[src/rtl/matrix_scan_ctrl_if.sv]
// matrix_scan_ctrl_if
// Bundles the renderer handshake and the column shift-register / row-driver
// signals of the LED matrix row-scan sequencer.
//   master : the scan controller (drives count and all display outputs)
//   slave  : the environment (renderer + enable source)
// Signals:
//   enable     scan run request
//   row_data   renderer row pattern, [WIDTH-1:0] used
//   count      row index presented to the renderer
//   sdata      serial column data
//   sclk       shift clock, idles low
//   latch      one-cycle strobe to the shift-register output latch
//   row_sel    one-hot active-high row enable
//   frame_done one-cycle pulse after the last row's dwell
interface matrix_scan_ctrl_if #(
  parameter int WIDTH = 8
);
  logic             enable;
  logic [15:0]      row_data;
  logic [2:0]       count;
  logic             sdata;
  logic             sclk;
  logic             latch;
  logic [WIDTH-1:0] row_sel;
  logic             frame_done;

  modport master (
    input  enable, row_data,
    output count, sdata, sclk, latch, row_sel, frame_done
  );

  modport slave (
    output enable, row_data,
    input  count, sdata, sclk, latch, row_sel, frame_done
  );
endinterface

[src/rtl/matrix_scan_ctrl.sv]
// matrix_scan_ctrl
// Row-scan sequencer for the 8x8 pong LED matrix. For each row it presents
// the row index to the renderer, captures the returned pattern, shifts it out
// MSB first to the column shift register, latches it and lights the row for
// DWELL cycles. Rows cycle continuously while enable is high.
// Ports:
//   clk  system clock
//   rst  asynchronous active-high reset
//   bus  matrix_scan_ctrl_if.master (enable, row_data in; count, sdata,
//        sclk, latch, row_sel, frame_done out)
// Parameters: WIDTH (2..8 rows/cols), DWELL (>=1), SHIFT_DIV (>=1).
// Build option: define MATRIX_SCAN_BLANK_EN to blank row_sel during FETCH and
// SHIFT; otherwise the previous row stays lit until the next LATCH.
//
// state   | meaning
// --------+-----------------------------------------------------------
// IDLE    | outputs at reset values, waiting for enable
// FETCH   | 2 cycles, count stable, row_data captured at end of 2nd
// SHIFT   | WIDTH bits out, each SHIFT_DIV low + SHIFT_DIV high cycles
// LATCH   | 1 cycle, latch strobe and row_sel = one-hot(count)
// DISPLAY | DWELL cycles, row held; last cycle advances count
module matrix_scan_ctrl #(
  parameter int WIDTH     = 8,
  parameter int DWELL     = 1000,
  parameter int SHIFT_DIV = 2
) (
  input  logic              clk,
  input  logic              rst,
  matrix_scan_ctrl_if.master bus
);

  localparam int DIV_W   = (SHIFT_DIV > 1) ? $clog2(SHIFT_DIV) : 1;
  localparam int DWELL_W = (DWELL > 1) ? $clog2(DWELL) : 1;

  localparam logic [DIV_W-1:0]   DIV_RELOAD   = DIV_W'(SHIFT_DIV - 1);
  localparam logic [DWELL_W-1:0] DWELL_RELOAD = DWELL_W'(DWELL - 1);
  localparam logic [2:0]         LAST_ROW     = 3'(WIDTH - 1);
  localparam logic [WIDTH-1:0]   ROW_ONE      = WIDTH'(1);

  typedef enum logic [2:0] {
    S_IDLE,
    S_FETCH,
    S_SHIFT,
    S_LATCH,
    S_DISPLAY
  } state_t;

  state_t             r_state;
  logic [2:0]         r_count;
  logic               r_sdata;
  logic               r_sclk;
  logic               r_latch;
  logic [WIDTH-1:0]   r_row_sel;
  logic               r_frame_done;
  logic               r_fetch_cnt;
  logic [WIDTH-1:0]   r_shreg;
  logic [2:0]         r_bit;
  logic [DIV_W-1:0]   r_div;
  logic [DWELL_W-1:0] r_dwell;

  logic [WIDTH-1:0]   w_onehot;
  logic               w_unused;

  assign w_onehot = ROW_ONE << r_count;
  // Upper renderer bits are unused by design.
  assign w_unused = ^bus.row_data[15:WIDTH];

  always_ff @(posedge clk or posedge rst) begin
    if (rst) begin
      r_state      <= S_IDLE;
      r_count      <= '0;
      r_sdata      <= 1'b0;
      r_sclk       <= 1'b0;
      r_latch      <= 1'b0;
      r_row_sel    <= '0;
      r_frame_done <= 1'b0;
      r_fetch_cnt  <= 1'b0;
      r_shreg      <= '0;
      r_bit        <= '0;
      r_div        <= '0;
      r_dwell      <= '0;
    end else begin
      r_latch      <= 1'b0;
      r_frame_done <= 1'b0;
      case (r_state)
        S_IDLE: begin
          if (bus.enable) begin
            r_state     <= S_FETCH;
            r_count     <= '0;
            r_fetch_cnt <= 1'b0;
          end
        end

        S_FETCH: begin
          if (!r_fetch_cnt) begin
            r_fetch_cnt <= 1'b1;
          end else begin
            // MSB goes out on the same edge the pattern is captured.
            r_shreg <= bus.row_data[WIDTH-1:0];
            r_sdata <= bus.row_data[WIDTH-1];
            r_sclk  <= 1'b0;
            r_div   <= DIV_RELOAD;
            r_bit   <= LAST_ROW;
            r_state <= S_SHIFT;
          end
        end

        S_SHIFT: begin
          if (r_div != '0) begin
            r_div <= r_div - DIV_W'(1);
          end else if (!r_sclk) begin
            r_sclk <= 1'b1;
            r_div  <= DIV_RELOAD;
          end else if (r_bit == '0) begin
            r_sclk    <= 1'b0;
            r_sdata   <= 1'b0;
            r_latch   <= 1'b1;
            r_row_sel <= w_onehot;
            r_state   <= S_LATCH;
          end else begin
            r_sclk  <= 1'b0;
            r_div   <= DIV_RELOAD;
            r_bit   <= r_bit - 3'd1;
            r_shreg <= {r_shreg[WIDTH-2:0], 1'b0};
            r_sdata <= r_shreg[WIDTH-2];
          end
        end

        S_LATCH: begin
          r_dwell <= DWELL_RELOAD;
          r_state <= S_DISPLAY;
        end

        S_DISPLAY: begin
          if (r_dwell != '0) begin
            r_dwell <= r_dwell - DWELL_W'(1);
          end else begin
            if (r_count == LAST_ROW) begin
              r_count      <= '0;
              r_frame_done <= 1'b1;
            end else begin
              r_count <= r_count + 3'd1;
            end
            if (bus.enable) begin
              r_state     <= S_FETCH;
              r_fetch_cnt <= 1'b0;
`ifdef MATRIX_SCAN_BLANK_EN
              r_row_sel   <= '0;
`endif
            end else begin
              r_state   <= S_IDLE;
              r_row_sel <= '0;
              r_count   <= '0;
            end
          end
        end

        default: r_state <= S_IDLE;
      endcase
    end
  end

  assign bus.count      = r_count;
  assign bus.sdata      = r_sdata;
  assign bus.sclk       = r_sclk;
  assign bus.latch      = r_latch;
  assign bus.row_sel    = r_row_sel;
  assign bus.frame_done = r_frame_done;

endmodule
[src/flat_wrapper.sv]
// flat-port wrapper written by rule: the top's interface ports become plain ports
module matrix_scan_ctrl_flat 
#(
  parameter int WIDTH     = 8,
  parameter int DWELL     = 1000,
  parameter int SHIFT_DIV = 2
)
  (clk, rst, bus_enable, bus_row_data, bus_count, bus_sdata, bus_sclk, bus_latch, bus_row_sel, bus_frame_done);
  matrix_scan_ctrl_if #(.WIDTH(WIDTH)) bus_i ();
  input  logic clk;
  input  logic rst;
  input wire logic [$bits(bus_i.enable)-1:0] bus_enable;
  input wire logic [$bits(bus_i.row_data)-1:0] bus_row_data;
  output wire logic [$bits(bus_i.count)-1:0] bus_count;
  output wire logic [$bits(bus_i.sdata)-1:0] bus_sdata;
  output wire logic [$bits(bus_i.sclk)-1:0] bus_sclk;
  output wire logic [$bits(bus_i.latch)-1:0] bus_latch;
  output wire logic [$bits(bus_i.row_sel)-1:0] bus_row_sel;
  output wire logic [$bits(bus_i.frame_done)-1:0] bus_frame_done;
  assign bus_i.enable = bus_enable;
  assign bus_i.row_data = bus_row_data;
  assign bus_count = bus_i.count;
  assign bus_sdata = bus_i.sdata;
  assign bus_sclk = bus_i.sclk;
  assign bus_latch = bus_i.latch;
  assign bus_row_sel = bus_i.row_sel;
  assign bus_frame_done = bus_i.frame_done;
  matrix_scan_ctrl #(.WIDTH(WIDTH), .DWELL(DWELL), .SHIFT_DIV(SHIFT_DIV)) u_core (.clk(clk), .rst(rst), .bus(bus_i));
endmodule
[config.mk]
export PLATFORM = ihp-sg13g2
export DESIGN_NAME = matrix_scan_ctrl_flat
export DESIGN_NICKNAME = d
export VERILOG_FILES = /design/src/rtl/matrix_scan_ctrl_if.sv /design/src/rtl/matrix_scan_ctrl.sv /design/src/flat_wrapper.sv
export SDC_FILE = /design/constraint.sdc
export NUM_CORES = 1
export LEC_CHECK = 0
export BUFFER_PORTS_ARGS = -buffer_cell sg13g2_buf_2
export CORE_UTILIZATION = 30
export CTS_CLUSTER_DIAMETER = 200
export DETAILED_ROUTE_END_ITERATION = 8
export SLEW_MARGIN = 0
export SYNTH_ARGS = -nofsm -noshare
export SYNTH_HDL_FRONTEND = slang
export SYNTH_SLANG_ARGS = --single-unit
[constraint.sdc]
create_clock -name clk -period 1.3 [get_ports clk]
set_input_delay 0.13 -clock clk [delete_from_list [all_inputs] [get_ports clk]]
set_output_delay 0.13 -clock clk [all_outputs]
set_load 0.005 [all_outputs]
Yosys cells after proc, flatten, opt, wreduce, memory -nomap -nowiden
Index checks and enable logic that the tools add are counted.
{"block": "op_classes", "n_addsub": 4, "n_eq_ne": 14, "shift": 1, "muxes": 55, "n_reduce_logical": 17}
{"op": "$mux W3", "n": 14}
{"op": "$mux W8", "n": 5}
{"op": "$mux W7", "n": 4}
{"op": "$mux W1", "n": 21}
{"op": "$pmux W10 S2", "n": 1}
{"op": "$pmux W8 S2", "n": 1}
{"op": "$pmux W3 S5", "n": 1}
{"op": "$pmux W7 S2", "n": 1}
{"op": "$pmux W3 S2", "n": 2}
{"op": "$reduce_and A6 Y1", "n": 2}
{"op": "$mux W10", "n": 1}
{"op": "$ne A2 B2 Y1 const B", "n": 5}
{"op": "$reduce_bool A10 Y1", "n": 1}
{"op": "$sub A10 B1 Y10 const B", "n": 1}
{"op": "$ne A2 B1 Y1 const B", "n": 4}
{"op": "$reduce_bool A2 Y1", "n": 4}
{"op": "$shl A1 B3 Y8 const A", "n": 1}
{"op": "$eq A3 B2 Y1 const B", "n": 2}
{"op": "$eq A3 B3 Y1 const B", "n": 2}
{"op": "$logic_not A3 Y1", "n": 2}
{"op": "$pmux W1 S2", "n": 3}
{"op": "$reduce_and A2 Y1", "n": 3}
{"op": "$reduce_and A3 Y1", "n": 2}
{"op": "$reduce_and A5 Y1", "n": 1}
{"op": "7 further kinds", "n": 7}
{"block": "totals", "ff_bits": 40, "word_cells": 103, "input_bits": 19}

Logic depth before layout (Yosys ltp)
Gate-level depths: netlist (run 1).
{"block": "logic_depth", "ltp_word": 5, "ltp_mapped": 8, "ltp_nobuf": 5}

Least setup slack after synthesis (run 1)
OpenSTA, ideal clock, no wires.
{"block": "synth_path", "path_kind": "register to register", "start": "reg u_core.r_state[1]", "end": "reg u_core.r_row_sel[0], in the netlist u_core.bus.row_sel[0]", "path_stages_with_launch": 8, "required_ns": 1.182, "setup_time_ns": 0.118, "path_buffers": 2, "slack_ns": 0.154, "arrival_ns": 1.028, "path_cell_list": "dfrbpq_1 > nor2b_2 > and2_1 > buf_2 > a22oi_1 > or3_1 > buf_4 > mux2_1"}
{"block": "synth_between", "elab_chain_cells": 3}
{"item": "from (decl)", "line_no": "matrix_scan_ctrl.sv:48", "rtl": "state_t r_state;"}
{"item": "from (signal assigned)", "line_no": "matrix_scan_ctrl.sv:70", "rtl": "r_state <= S_IDLE;"}
{"item": "from (signal assigned)", "line_no": "matrix_scan_ctrl.sv:88", "rtl": "r_state <= S_FETCH;"}
{"item": "from (signal assigned)", "line_no": "matrix_scan_ctrl.sv:104", "rtl": "r_state <= S_SHIFT;"}
{"item": "$eq A3 B3 Y1 / $eq A3 B2 Y1 (equally long branches)", "line_no": "matrix_scan_ctrl.sv:85", "rtl": "case (r_state)"}
{"item": "$ne A2 B2 Y1 (no source line) (tied with other cells)"}
{"item": "$reduce_and A6 Y1 (no source line)"}
{"item": "to (signal assigned)", "line_no": "matrix_scan_ctrl.sv:118", "rtl": "r_row_sel <= w_onehot;"}
{"item": "to (decl)", "line_no": "matrix_scan_ctrl.sv:53", "rtl": "logic [WIDTH-1:0] r_row_sel;"}
Several ways; a longest one is shown, not always the timed one.
A chain may end at the register's enable or synchronous reset.

Worst setup path after layout (run 1)
{"block": "layout_path", "start": "reg u_core.r_dwell[5]", "end": "reg u_core.r_count[2], in the netlist u_core.bus.count[2]"}
{"block": "layout_between", "elab_chain_cells": 3}
{"item": "from (decl)", "line_no": "matrix_scan_ctrl.sv:59", "rtl": "logic [DWELL_W-1:0] r_dwell;"}
{"item": "from (signal assigned)", "line_no": "matrix_scan_ctrl.sv:136", "rtl": "r_dwell <= r_dwell - DWELL_W'(1);"}
{"item": "$reduce_bool A10 Y1", "line_no": "matrix_scan_ctrl.sv:135", "rtl": "if (r_dwell != '0) begin"}
{"item": "$ne A2 B2 Y1 (no source line)"}
{"item": "$reduce_and A3 Y1 (no source line)"}
{"item": "to (signal assigned)", "line_no": "matrix_scan_ctrl.sv:142", "rtl": "r_count <= r_count + 3'd1;"}
{"item": "to (decl)", "line_no": "matrix_scan_ctrl.sv:49", "rtl": "logic [2:0] r_count;"}
Every way passes these cells.

==> results.md, run 1 <==
* Post-synthesis compound-gate area fraction at a little under an eighth
* Pre-antenna DRT Iters at 6
* Synth area leaders: dfrbpq_1 54%, mux2_1 9.5%, a21oi_1 4.7%
* Die area at 0.0211 mm^2
* Antenna-violating nets left at 0
* Yosys warning total at 1
* Crit Path Max Fanout at 5
* Core Region at 0.0116 mm^2
* Metal3 Use GR at 5.96%
* Busiest grt layer: Metal2
* Critical path required time at 1.41 ns
* Mapped Cells at 204
* CTS tree: built
* First-pass GRT wire length at 9720 um
* DR vias at roughly 1600
* Number of global-route vias before repair at approximately 1600
* Critical path launch point type: register
* Metal2 usage at 11.1%
* Io pins at 34
* Endpoints failing setup at 0
* Syn_area_per_cell at 17.9 um^2
* Vias per cell at just over 6
* Max Slew Vio Count at 0
* Worst Max-Slew Pin Slew at 0.247 ns
* Nature of the critical path endpoint: register
* Net Sw Power at 280 uW
* Unrepaired setup endpoints after global routing: no
* Setup bufs post-CTS at 0
* Switching Share at between 10 and 15%
* Max-cap violations at 0
* Share of cells above drive strength 1 at 17.6%
* Post-synth top flop: dfrbpq_1
* DP HPWL at 4570 um
* Register area share after synthesis at between 50% and 60%
* Largest area contributor in the netlist: dfrbpq_1
* Period utilization at approximately 92%
* Post-synth cell types at 35
* Sum Neg Setup Slack at 0 ns
* Largest family of logic cells by synthesized area: simple AND/OR/NAND/NOR gates
* Outcome: completed
* H-tree levels at 3
* Commonest cells in the netlist: 40 x dfrbpq_1, 19 x a21oi_1, 19 x mux2_1
* N_diodes at 0
* GPL Wtd Cong at 0.459
* Net Count, Synth at 223
* Bufs on Longest Clock Path at 2
* Leading cell type by number of instances after synthesis: dfrbpq_1
* Largest net degree at the start of global routing at 9
* Die width at 145 um
* Starting DRT DRC Count at 81
* Pleak at 0.485 uW
* Area grow syn2layout at 13.0%
* Crit path time final at 1.20 ns
* Part of the power in registers at around 75%
* Hold crit path type: input port to register
* Buffers added on ports at 25
* Clk root buf: buf_4
* Grt total ovfl at 0
* CTS Hold Bufs at 0
* Multi-input gate area at 0.00155 mm^2
* Setup Skew at 0.00455 ns
* Residual DRC at 0
* Crit Path Category: register to register
* Max-fanout violation count at 0
* Initial antenna violation count at 0
* # fillers at 764
* Hold Path Cell Cnt at 3
* Maximum vdd drop at 0.00344 V
* Row count at 28
* Clock Latency Late Sink at between 0.2 and 0.25 ns
* Arr. time, crit path at 1.31 ns
* Int Pwr at 1890 uW
* Routed WL at 5880 um
* Gates resized, CTS repair at 0
* Worst reg2reg path depth at 6
* Slew HR at 90.2%
* TAP cells at 0
* Register area at 0.00196 mm^2
* CTS sink cnt at 40
* TritonCTS Buffers at 9
* Synth top area share at 53.8%
* Clock slew at reported path FFs at 0.04 ns
* Tot Pwr at 2180 uW
* Xor/xnor cell area share of the yosys netlist at 0.796%
* Routed len/inst at 23.1 um
* Synthesis-stage register bit count at 40
* Mux cell area share after synthesis at 9.46%
* Final Hold Viols at 0
* Fmax at 833 MHz
* Gate power share at approximately 2.0%
* Grt Metal4 use at 0%
* GRT Util Overall at 4.11%
* Die span in y at 145 um
* Clock power share at 23.4%
* Cell Pwr Density at 528 mW/mm^2
* Synth Cell Area at ~0.0036 mm^2
* Final net count at 276
* Post-synthesis simple-gate area fraction at 20.4%
* Initial Utilization at between 30% and 40%
-- per-layer routing --
metal   part of all wire, %  wire length, um
Metal2                   56             3280
Metal3                   43             2520
Metal4                  1.4               81
Metal5                    0                0
-- state kept, by name (all words and copies together), names as in the netlist --
register / count
u_core.r_dwell: 10
u_core.bus.row_sel: 8
u_core.r_shreg: 7
u_core.bus.count: 3
u_core.r_bit: 3
u_core.r_state: 3
u_core.bus.frame_done: 1
u_core.bus.latch: 1
u_core.bus.sclk: 1
u_core.bus.sdata: 1
u_core.r_div: 1
u_core.r_fetch_cnt: 1
-- cell families (layout without fill, tap and decap cells) --
| logic type | count (synthesis) | in the layout |
|---|---|---|
| flip-flops | 40 | 40 |
| XOR/XNOR | 2 | 2 |
| AO/OA/AOI/OAI | 44 | 44 |
| multiplexers | 19 | 19 |
| AND/OR/NAND/NOR | 80 | 80 |
| buffers and inverters | 19 | 70 |
-- layout make-up --
| cell class | count | area share [%] |
|---|---|---|
| inverters | 12 | 1.59 |
| repair buffers | 49 | 10.1 |
| clock buffers | 9 | 3.17 |
| multi-input cells | 145 | 37.5 |
| flip-flops and latches | 40 | 47.6 |
-- worst paths after layout --
| kind | end | slack [ns] | start |
|---|---|---|---|
| setup / recovery | u_core.bus.count[2] | 0.1 | u_core.r_dwell[5] |
| hold / removal | u_core.r_shreg[0] | 0.07 | bus_row_data[0] |
| setup reg to reg | u_core.bus.count[2] | 0.1 | u_core.r_dwell[5] |
| hold reg to reg | u_core.bus.sdata | 0.29 | u_core.bus.sdata |
| max in group asynchronous | u_core.bus.count[1] | 0.73 | rst |
| min in group asynchronous | u_core.r_shreg[3] | 0.18 | rst |
-- critical path: stages, from the launching register on --
cell	delay [ns]
dfrbpq_1	0.21
nor4_2	0.19
and3_2	0.19
buf_1	0.11
nand2_1	0.11
nor4_1	0.16
or2_1	0.11
-- power by group through the flow --
stage          Clock (uW)  Sequential [uW]  Combinational, uW
5_1_grt               576             1620               48.8
2_1_floorplan           0             1640               20.8
3_3_place_gp            0             1640               42.9
4_1_cts               528             1620               44.5
3_5_place_dp            0             1640               44.3
6_report              509             1620               43.8
-- through the flow --
| step | hold slack, ns | util [%] | std cells | setup slack [ns] | cell area (um^2) |
|---|---|---|---|---|---|
| 2_1_floorplan | 0.226 | - | 204 | 0.154 | 3650 |
| 3_3_place_gp | 0.274 | 34.3 | 246 | 0.107 | 3990 |
| 3_5_place_dp | 0.277 | 34.3 | 246 | 0.0889 | 3990 |
| 4_1_cts | 0.0552 | 35.4 | 255 | 0.0700 | 4120 |
| 5_1_grt | 0.0485 | 35.4 | 255 | 0.00467 | 4120 |
| 6_report | 0.0709 | 35.4 | 255 | 0.0996 | 4120 |
-- placed cells by master (no fill, tap or decap) --
cell / instances
xor2_1: 1
buf_8: 1
nor2b_1: 3
xnor2_1: 1
nand3_1: 2
a221oi_1: 1
nand4_1: 2
nor4_2: 2
nor2b_2: 1
a21oi_2: 1
buf_2: 25
nand2b_1: 6
nand2_2: 1
buf_4: 9
nor3_2: 1
o21ai_1: 16
nor2_1: 17
nor2_2: 2
nor3_1: 10
and2_1: 4
nand2_1: 17
mux2_1: 19
dfrbpq_1: 40
and3_1: 2
or2_1: 1
and3_2: 1
nor4_1: 5
nand3b_1: 1
inv_1: 12
or3_2: 1
buf_1: 23
a21oi_1: 19
or4_1: 1
a21o_1: 3
a22oi_1: 4
(Power assumes the default switching activity.)
==> inputs of run 2 (changes only) <==
--- a/config.mk
+++ b/config.mk
@@ -6,6 +6,7 @@
 export NUM_CORES = 1
 export LEC_CHECK = 0
 export BUFFER_PORTS_ARGS = -buffer_cell sg13g2_buf_2
+export CORE_ASPECT_RATIO = 1.4
 export CORE_UTILIZATION = 30
 export CTS_CLUSTER_DIAMETER = 200
 export DETAILED_ROUTE_END_ITERATION = 8
==> results.md, run 2 (same netlist as run 1, synthesis figures left out) <==
* Outcome: completed
* Max-fanout violation count at 0
* First-pass GRT wire length at 9990 um
* DR vias at roughly 1600
* TAP cells at 0
* Cell Pwr Density at 524 mW/mm^2
* Die area at roughly 0.021 mm^2
* Clk root buf: buf_4
* Endpoints failing setup at 0
* Worst setup margin at around 0.099 ns
* CTS sink cnt at 40
* Io pins at 34
* Nature of the critical path endpoint: register
* Maximum vdd drop at ~0.0034 V
* Clock slew at reported path FFs at about 0.04 ns
* Grt total ovfl at 0
* Pre-antenna DRT Iters at 4
* Routed WL at 6060 um
* Antenna-violating nets left at 0
* Row count at 34
* Vias per cell at 6.17
* Commonest cells after routing, fill and taps aside: 40 x dfrbpq_1, 26 x buf_2, 23 x buf_1
* Clock Latency Late Sink at 0.22 ns
* N_diodes at 0
* Period utilization at 92.4%
* Setup WS pre-CTS at 0.0756 ns
* Most common cell after layout, fill and taps aside: dfrbpq_1
* Final Hold Viols at 0
* Setup Skew at about 0.0056 ns
* Max-cap violations at 0
* Final net count at around 280
* Routed len/inst at between 20 and 25 um
* Residual DRC at 0
* Unrepaired setup endpoints after global routing: no
* Starting DRT DRC Count at 69
* # fillers at 776
* GPL Wtd Cong at 0.445
* Worst Max-Slew Pin Slew at around 0.22 ns
* Slew HR at between 90 and 100%
* Bufs on Longest Clock Path at 2
* Crit path time final at 1.20 ns
* Critical path required time at ~1.4 ns
* Die span in y at 165 um
* Largest Register: u_core.r_dwell
* CTS tree: built
* Crit Path Max Fanout at 8
* Sum Neg Setup Slack at 0 ns
* Initial Utilization at 30.6%
* TritonCTS Buffers at 9
* Largest net degree at the start of global routing at 9
* Area grow syn2layout at 13.9%
* Hold crit path type: input port to register
* Fmax at 833 MHz
* DP HPWL at 4780 um
* Arr. time, crit path at 1.30 ns
* Buffers added on ports at 25
* Number of flip-flops under the largest register name at 10
* Share of cells above drive strength 1 at 18.3%
* Crit Path Category: register to register
* H-tree levels at 3
* CTS Hold Bufs at 0
* Initial antenna violation count at 0
* Die width at 128 um
* Number of global-route vias before repair at 1673
* Critical path launch point type: register
* Core Region at 0.0119 mm^2
* Max Slew Vio Count at 0
* GRT Util Overall at 4.27%
* Pleak at 0.504 uW
## run 2: cell count changes in the layout (fill, tap and decap cells not counted)
cell,change
buf_8,+1
buf_2,+1
## run 2: through the flow
step / hold WS (ns) / util [%] / cell area, um^2 / power (uW) / instances
6_report: 0.0867 / 34.9 / 4150 / 2180 / 257
5_1_grt: 0.0857 / 34.9 / 4150 / 2250 / 257
4_1_cts: 0.0843 / 34.9 / 4150 / 2200 / 257
3_5_place_dp: 0.289 / 33.8 / 4020 / 1690 / 248
3_3_place_gp: 0.273 / 33.8 / 4020 / 1690 / 248
2_1_floorplan: 0.226 / - / 3650 / 1660 / 204
## run 2: layer usage
layer / vias to the layer above / share of wire (%) / wire (um) / GRT usage (%)
Metal1: 856 / - / - / -
Metal2: 702 / 59 / 3540 / 11.7
Metal3: 28 / 39 / 2370 / 6.02
Metal4: 0 / 2.3 / 142 / 0
Metal5: - / 0 / 0 / 0
## run 2: timing repair
item	CTS	global route
setup buffers	0	0
resized for setup	0	1
setup endpoints to repair	0	7
## run 2: critical path: stages (launching register included)
cell and delay [ns]:
dfrbpq_1 0.21, nor4_2 0.19, and3_2 0.22, nor2_2 0.06
or3_2 0.25, mux2_1 0.16
## run 2: path summary, 6_finish.rpt
path                                   start                     to  slack [ns]  cells after the start
setup / recovery           u_core.r_dwell[5]  u_core.bus.row_sel[1]         0.1                      5
hold reg to reg             u_core.bus.sdata       u_core.bus.sdata        0.30                      2
min in group asynchronous                rst  u_core.bus.row_sel[0]        0.26                      2
hold / removal               bus_row_data[0]      u_core.r_shreg[0]        0.09                      3
max in group asynchronous                rst      u_core.r_dwell[9]        0.69                      4
setup reg to reg           u_core.r_dwell[5]  u_core.bus.row_sel[1]         0.1                      5
## run 2: cell type report
type	count	area (um^2)	share of cell area [%]
flip-flops and latches	40	1960	47.2
repair buffers	51	450	10.8
inverters	12	65.3	1.57
clock buffers	9	131	3.15
multi-input cells	145	1550	37.2
## run 2: power breakdown
part	total (uW)	internal [uW]	switching (uW)
logic	44.1	19.4	24.8
clock network	510	253	256
registers	1620	1620	0
total	2180	1900	281
==> inputs of run 3 (changes only) <==
--- a/config.mk
+++ b/config.mk
@@ -5,11 +5,12 @@
 export SDC_FILE = /design/constraint.sdc
 export NUM_CORES = 1
 export LEC_CHECK = 0
-export BUFFER_PORTS_ARGS = -buffer_cell sg13g2_buf_2
+export ABC_AREA = 1
 export CORE_ASPECT_RATIO = 1.4
 export CORE_UTILIZATION = 30
 export CTS_CLUSTER_DIAMETER = 200
 export DETAILED_ROUTE_END_ITERATION = 8
+export DONT_BUFFER_PORTS = 1
 export SLEW_MARGIN = 0
 export SYNTH_ARGS = -nofsm -noshare
 export SYNTH_HDL_FRONTEND = slang
==> results.md, run 3 <==
* Post-synthesis simple-gate area fraction at 26.9%
* Grt total ovfl at 0
* CTS tree: built
* Metal3 WL at 2530 um
* Most frequent CP cell: nand2_2
* Commonest cells in the netlist: 52 x nand2_1, 40 x dfrbpq_1, 31 x inv_1
* Worst reg2reg path depth at 12
* Starting DRT DRC Count at 101
* Maximum vdd drop at 0.0158 V
* Net Count, Synth at 257
* Core Region at 0.0115 mm^2
* Worst R2R Setup Slack at 0.07 ns
* Synth Cell Area at 0.00361 mm^2
* Hold Path Sink: u_core.r_shreg[4]
* H-tree levels at 3
* Largest Register: u_core.r_dwell
* Arr. time, crit path at roughly 1.3 ns
* Residual DRC at 0
* Initial antenna violation count at 0
* Cell Pwr Density at 1000 mW/mm^2
* Fin cells at 285
* Worst Max-Slew Pin Slew at 0.275 ns
* Syn_area_per_cell at 15.2 um^2
* Largest net degree at the start of global routing at 9
* Sum Neg Setup Slack at 0 ns
* Slew HR at 89.0%
* Part of the power in registers at 57.9%
* Buffers added on ports at 0
* DP HPWL at about 4700 um
* DR vias at 1675
* Outcome: completed
* Number of flip-flops under the largest register name at 10
* Final Util at a little over a third
* Net Sw Power at about 1200 uW
* Clk root buf: buf_4
* Post-synth top flop: dfrbpq_1
* GPL Wtd Cong at 0.470
* Mapped Cells at 238
* Bufs on Longest Clock Path at 2
* Synthesis-stage register bit count at 40
* Number of global-route vias before repair at 1651
* Most common cell after layout, fill and taps aside: dfrbpq_1
* Pleak at 0.474 uW
* Row count at 33
* Hold Path Cell Cnt at 2
* Switching Share at 27.7%
* Critical path required time at 1.40 ns
* Period utilization at a little over nine tenths
* Worst path slowest cell: dfrbpq_2
* Setup Skew at 0.00573 ns
* Synth top area share at a little over half
* R2r endpoint: u_core.r_shreg[5]
* GRT Util Overall at 4.31%
* First-pass GRT wire length at 9890 um
* Mux cell area share after synthesis at 0%
* Commonest cells after routing, fill and taps aside: 38 x dfrbpq_1, 36 x nand2_1, 34 x buf_1
* Wl on Metal2 at about 3500 um
* CTS sink cnt at 40
* Antenna-violating nets left at 0
* Clock Latency Late Sink at 0.23 ns
* TritonCTS Buffers at 9
* Yosys warning total at 1
* Slowest stage delay, CP at 0.20 ns
* Endpoints failing setup at 0
* Hold crit path type: input port to register
* CP cell instances: nor2_1 -> inv_1 -> nor2_2 -> buf_2 -> inv_2 -> nand2_2 -> nand2_2 -> nor2_2 -> nand2_2 -> buf_1 -> buf_1 -> o21ai_1
* Die span in y at 165 um
* Io pins at 34
* Share of cells above drive strength 1 at between 10% and 20%
* Max Slew Vio Count at 0
* Max-fanout violation count at 0
* Register area share after synthesis at 54.2%
* Reg2reg start: u_core.r_state[2]
* Max-cap violations at 0
* Critical path launch point type: register
* Largest family of logic cells by synthesized area: simple AND/OR/NAND/NOR gates
* Xor/xnor cell area share of the yosys netlist at 0.803%
* Pre-antenna DRT Iters at 4
* Post-synthesis compound-gate area fraction at 11.1%
* Worst hold start: bus_row_data[4]
* Crit Path Max Fanout at 4
* Highest Signal Layer: Metal4
* Fmax at slightly above 800 MHz
* Synth area leaders: dfrbpq_1 54%, nand2_1 10%, o21ai_1 7.5%
* Crit Path Category: register to register
* Post-synth cell types at 23
* Int Pwr at ~3000 uW
* Routed WL at 6150 um
* Final net count at 306
* Metal4 WL at between 100 and 150 um
* Vias per cell at slightly below 6
* Initial Utilization at about a third
* Largest area contributor in the netlist: dfrbpq_1
* Placed Cells at between 200 and 300
* Clock power share at 12.5%
* Routed len/inst at ~22 um
* Clock slew at reported path FFs at 0.04 ns
* TAP cells at 0
* Hold slack at 0.0720 ns
* Crit path time final at 1.23 ns
* N_diodes at 0
* Leading cell type by number of instances after synthesis: nand2_1
* Area grow syn2layout at 14.9%
* Die width at around 130 um
* Nature of the critical path endpoint: register
* Die area at between 0.02 and 0.025 mm^2
* Unrepaired setup endpoints after global routing: yes
* Gate power share at between 20% and 30%
* Final Hold Viols at 0
run 3: cell count changes in the layout (fill, tap and decap cells not counted), sizes merged, moves of 5 or more:
cell   previous run  this run
nand2            18        55
inv              12        34
mux2             19         0
o21ai            16        30
a21oi            20        10
nand4             2        12
buf              60        51
nand3             2         7
run 3: final cells by class:
| class | count | area [um^2] |
|---|---|---|
| timing repair buffer | 43 | 376 |
| sequential | 40 | 1960 |
| multi-input combinational | 159 | 1480 |
| clock buffer | 9 | 131 |
| fill | 754 | 7340 |
| inverter | 34 | 207 |
run 3: worst max path at each step:
stage | startpoint | endpoint | slack, ns | depth (start not counted)
5_1_grt | u_core.r_state[2] | u_core.r_shreg[5] | -0.03 | 12
3_5_place_dp | u_core.r_state[2] | u_core.bus.row_sel[0] | 0.007 | 9
2_1_floorplan | u_core.r_dwell[0] | u_core.r_fetch_cnt | 0.08 | 9
3_3_place_gp | u_core.r_state[2] | u_core.bus.row_sel[3] | 0.02 | 9
6_report | u_core.r_state[2] | u_core.r_shreg[5] | 0.07 | 12
4_1_cts | u_core.r_state[2] | u_core.r_shreg[3] | 0.002 | 11
run 3: metrics by stage:
| step | total power (uW) | area, um^2 | setup WS [ns] |
|---|---|---|---|
| final | 4160 | 4150 | 0.0656 |
| after global routing | 4420 | 4150 | -0.0294 |
| after CTS | 4000 | 3950 | 0.00235 |
| after detailed placement | 3470 | 3800 | 0.00723 |
| after global placement | 3420 | 3800 | 0.0217 |
| after floorplan | 3140 | 3610 | 0.0810 |
run 3: power by group through the flow:
stage	clock network (uW)	registers (uW)	logic, uW
floorplan	0	2380	761
global placement	0	2410	1010
detailed placement	0	2410	1050
CTS	540	2390	1060
global route	587	2440	1390
finish	520	2410	1230
run 3: kinds of logic (layout without fill, tap and decap cells):
group	count (synthesis)	in the layout
buffers and inverters	39	86
DFF	40	40
AOI/OAI and AO/OA	43	43
and+or+nand+nor	114	114
xor gates and xnor gates	2	2
run 3: layer usage:
metal | vias up | GRT usage, %
Metal1 | 914 | -
Metal2 | 735 | 11.7
Metal4 | 0 | 0
Metal5 | - | 0
Metal3 | 26 | 6.15
run 3: critical path, delay by kind of cell, from the launching register on:
kind | cells | cell delay (ns)
and+or+nand+nor | 6 | 0.41
DFF | 1 | 0.20
AOI/OAI and AO/OA | 1 | 0.11
buffers and inverters | 5 | 0.38
run 3: timing repair:
action / CTS / global route
resized for setup: 0 / 31
setup endpoints to repair: 6 / 25
hold endpoints to repair: 1 / 0
pin swaps: 0 / 3
setup buffers: 1 / 11
hold buffers: 1 / 0
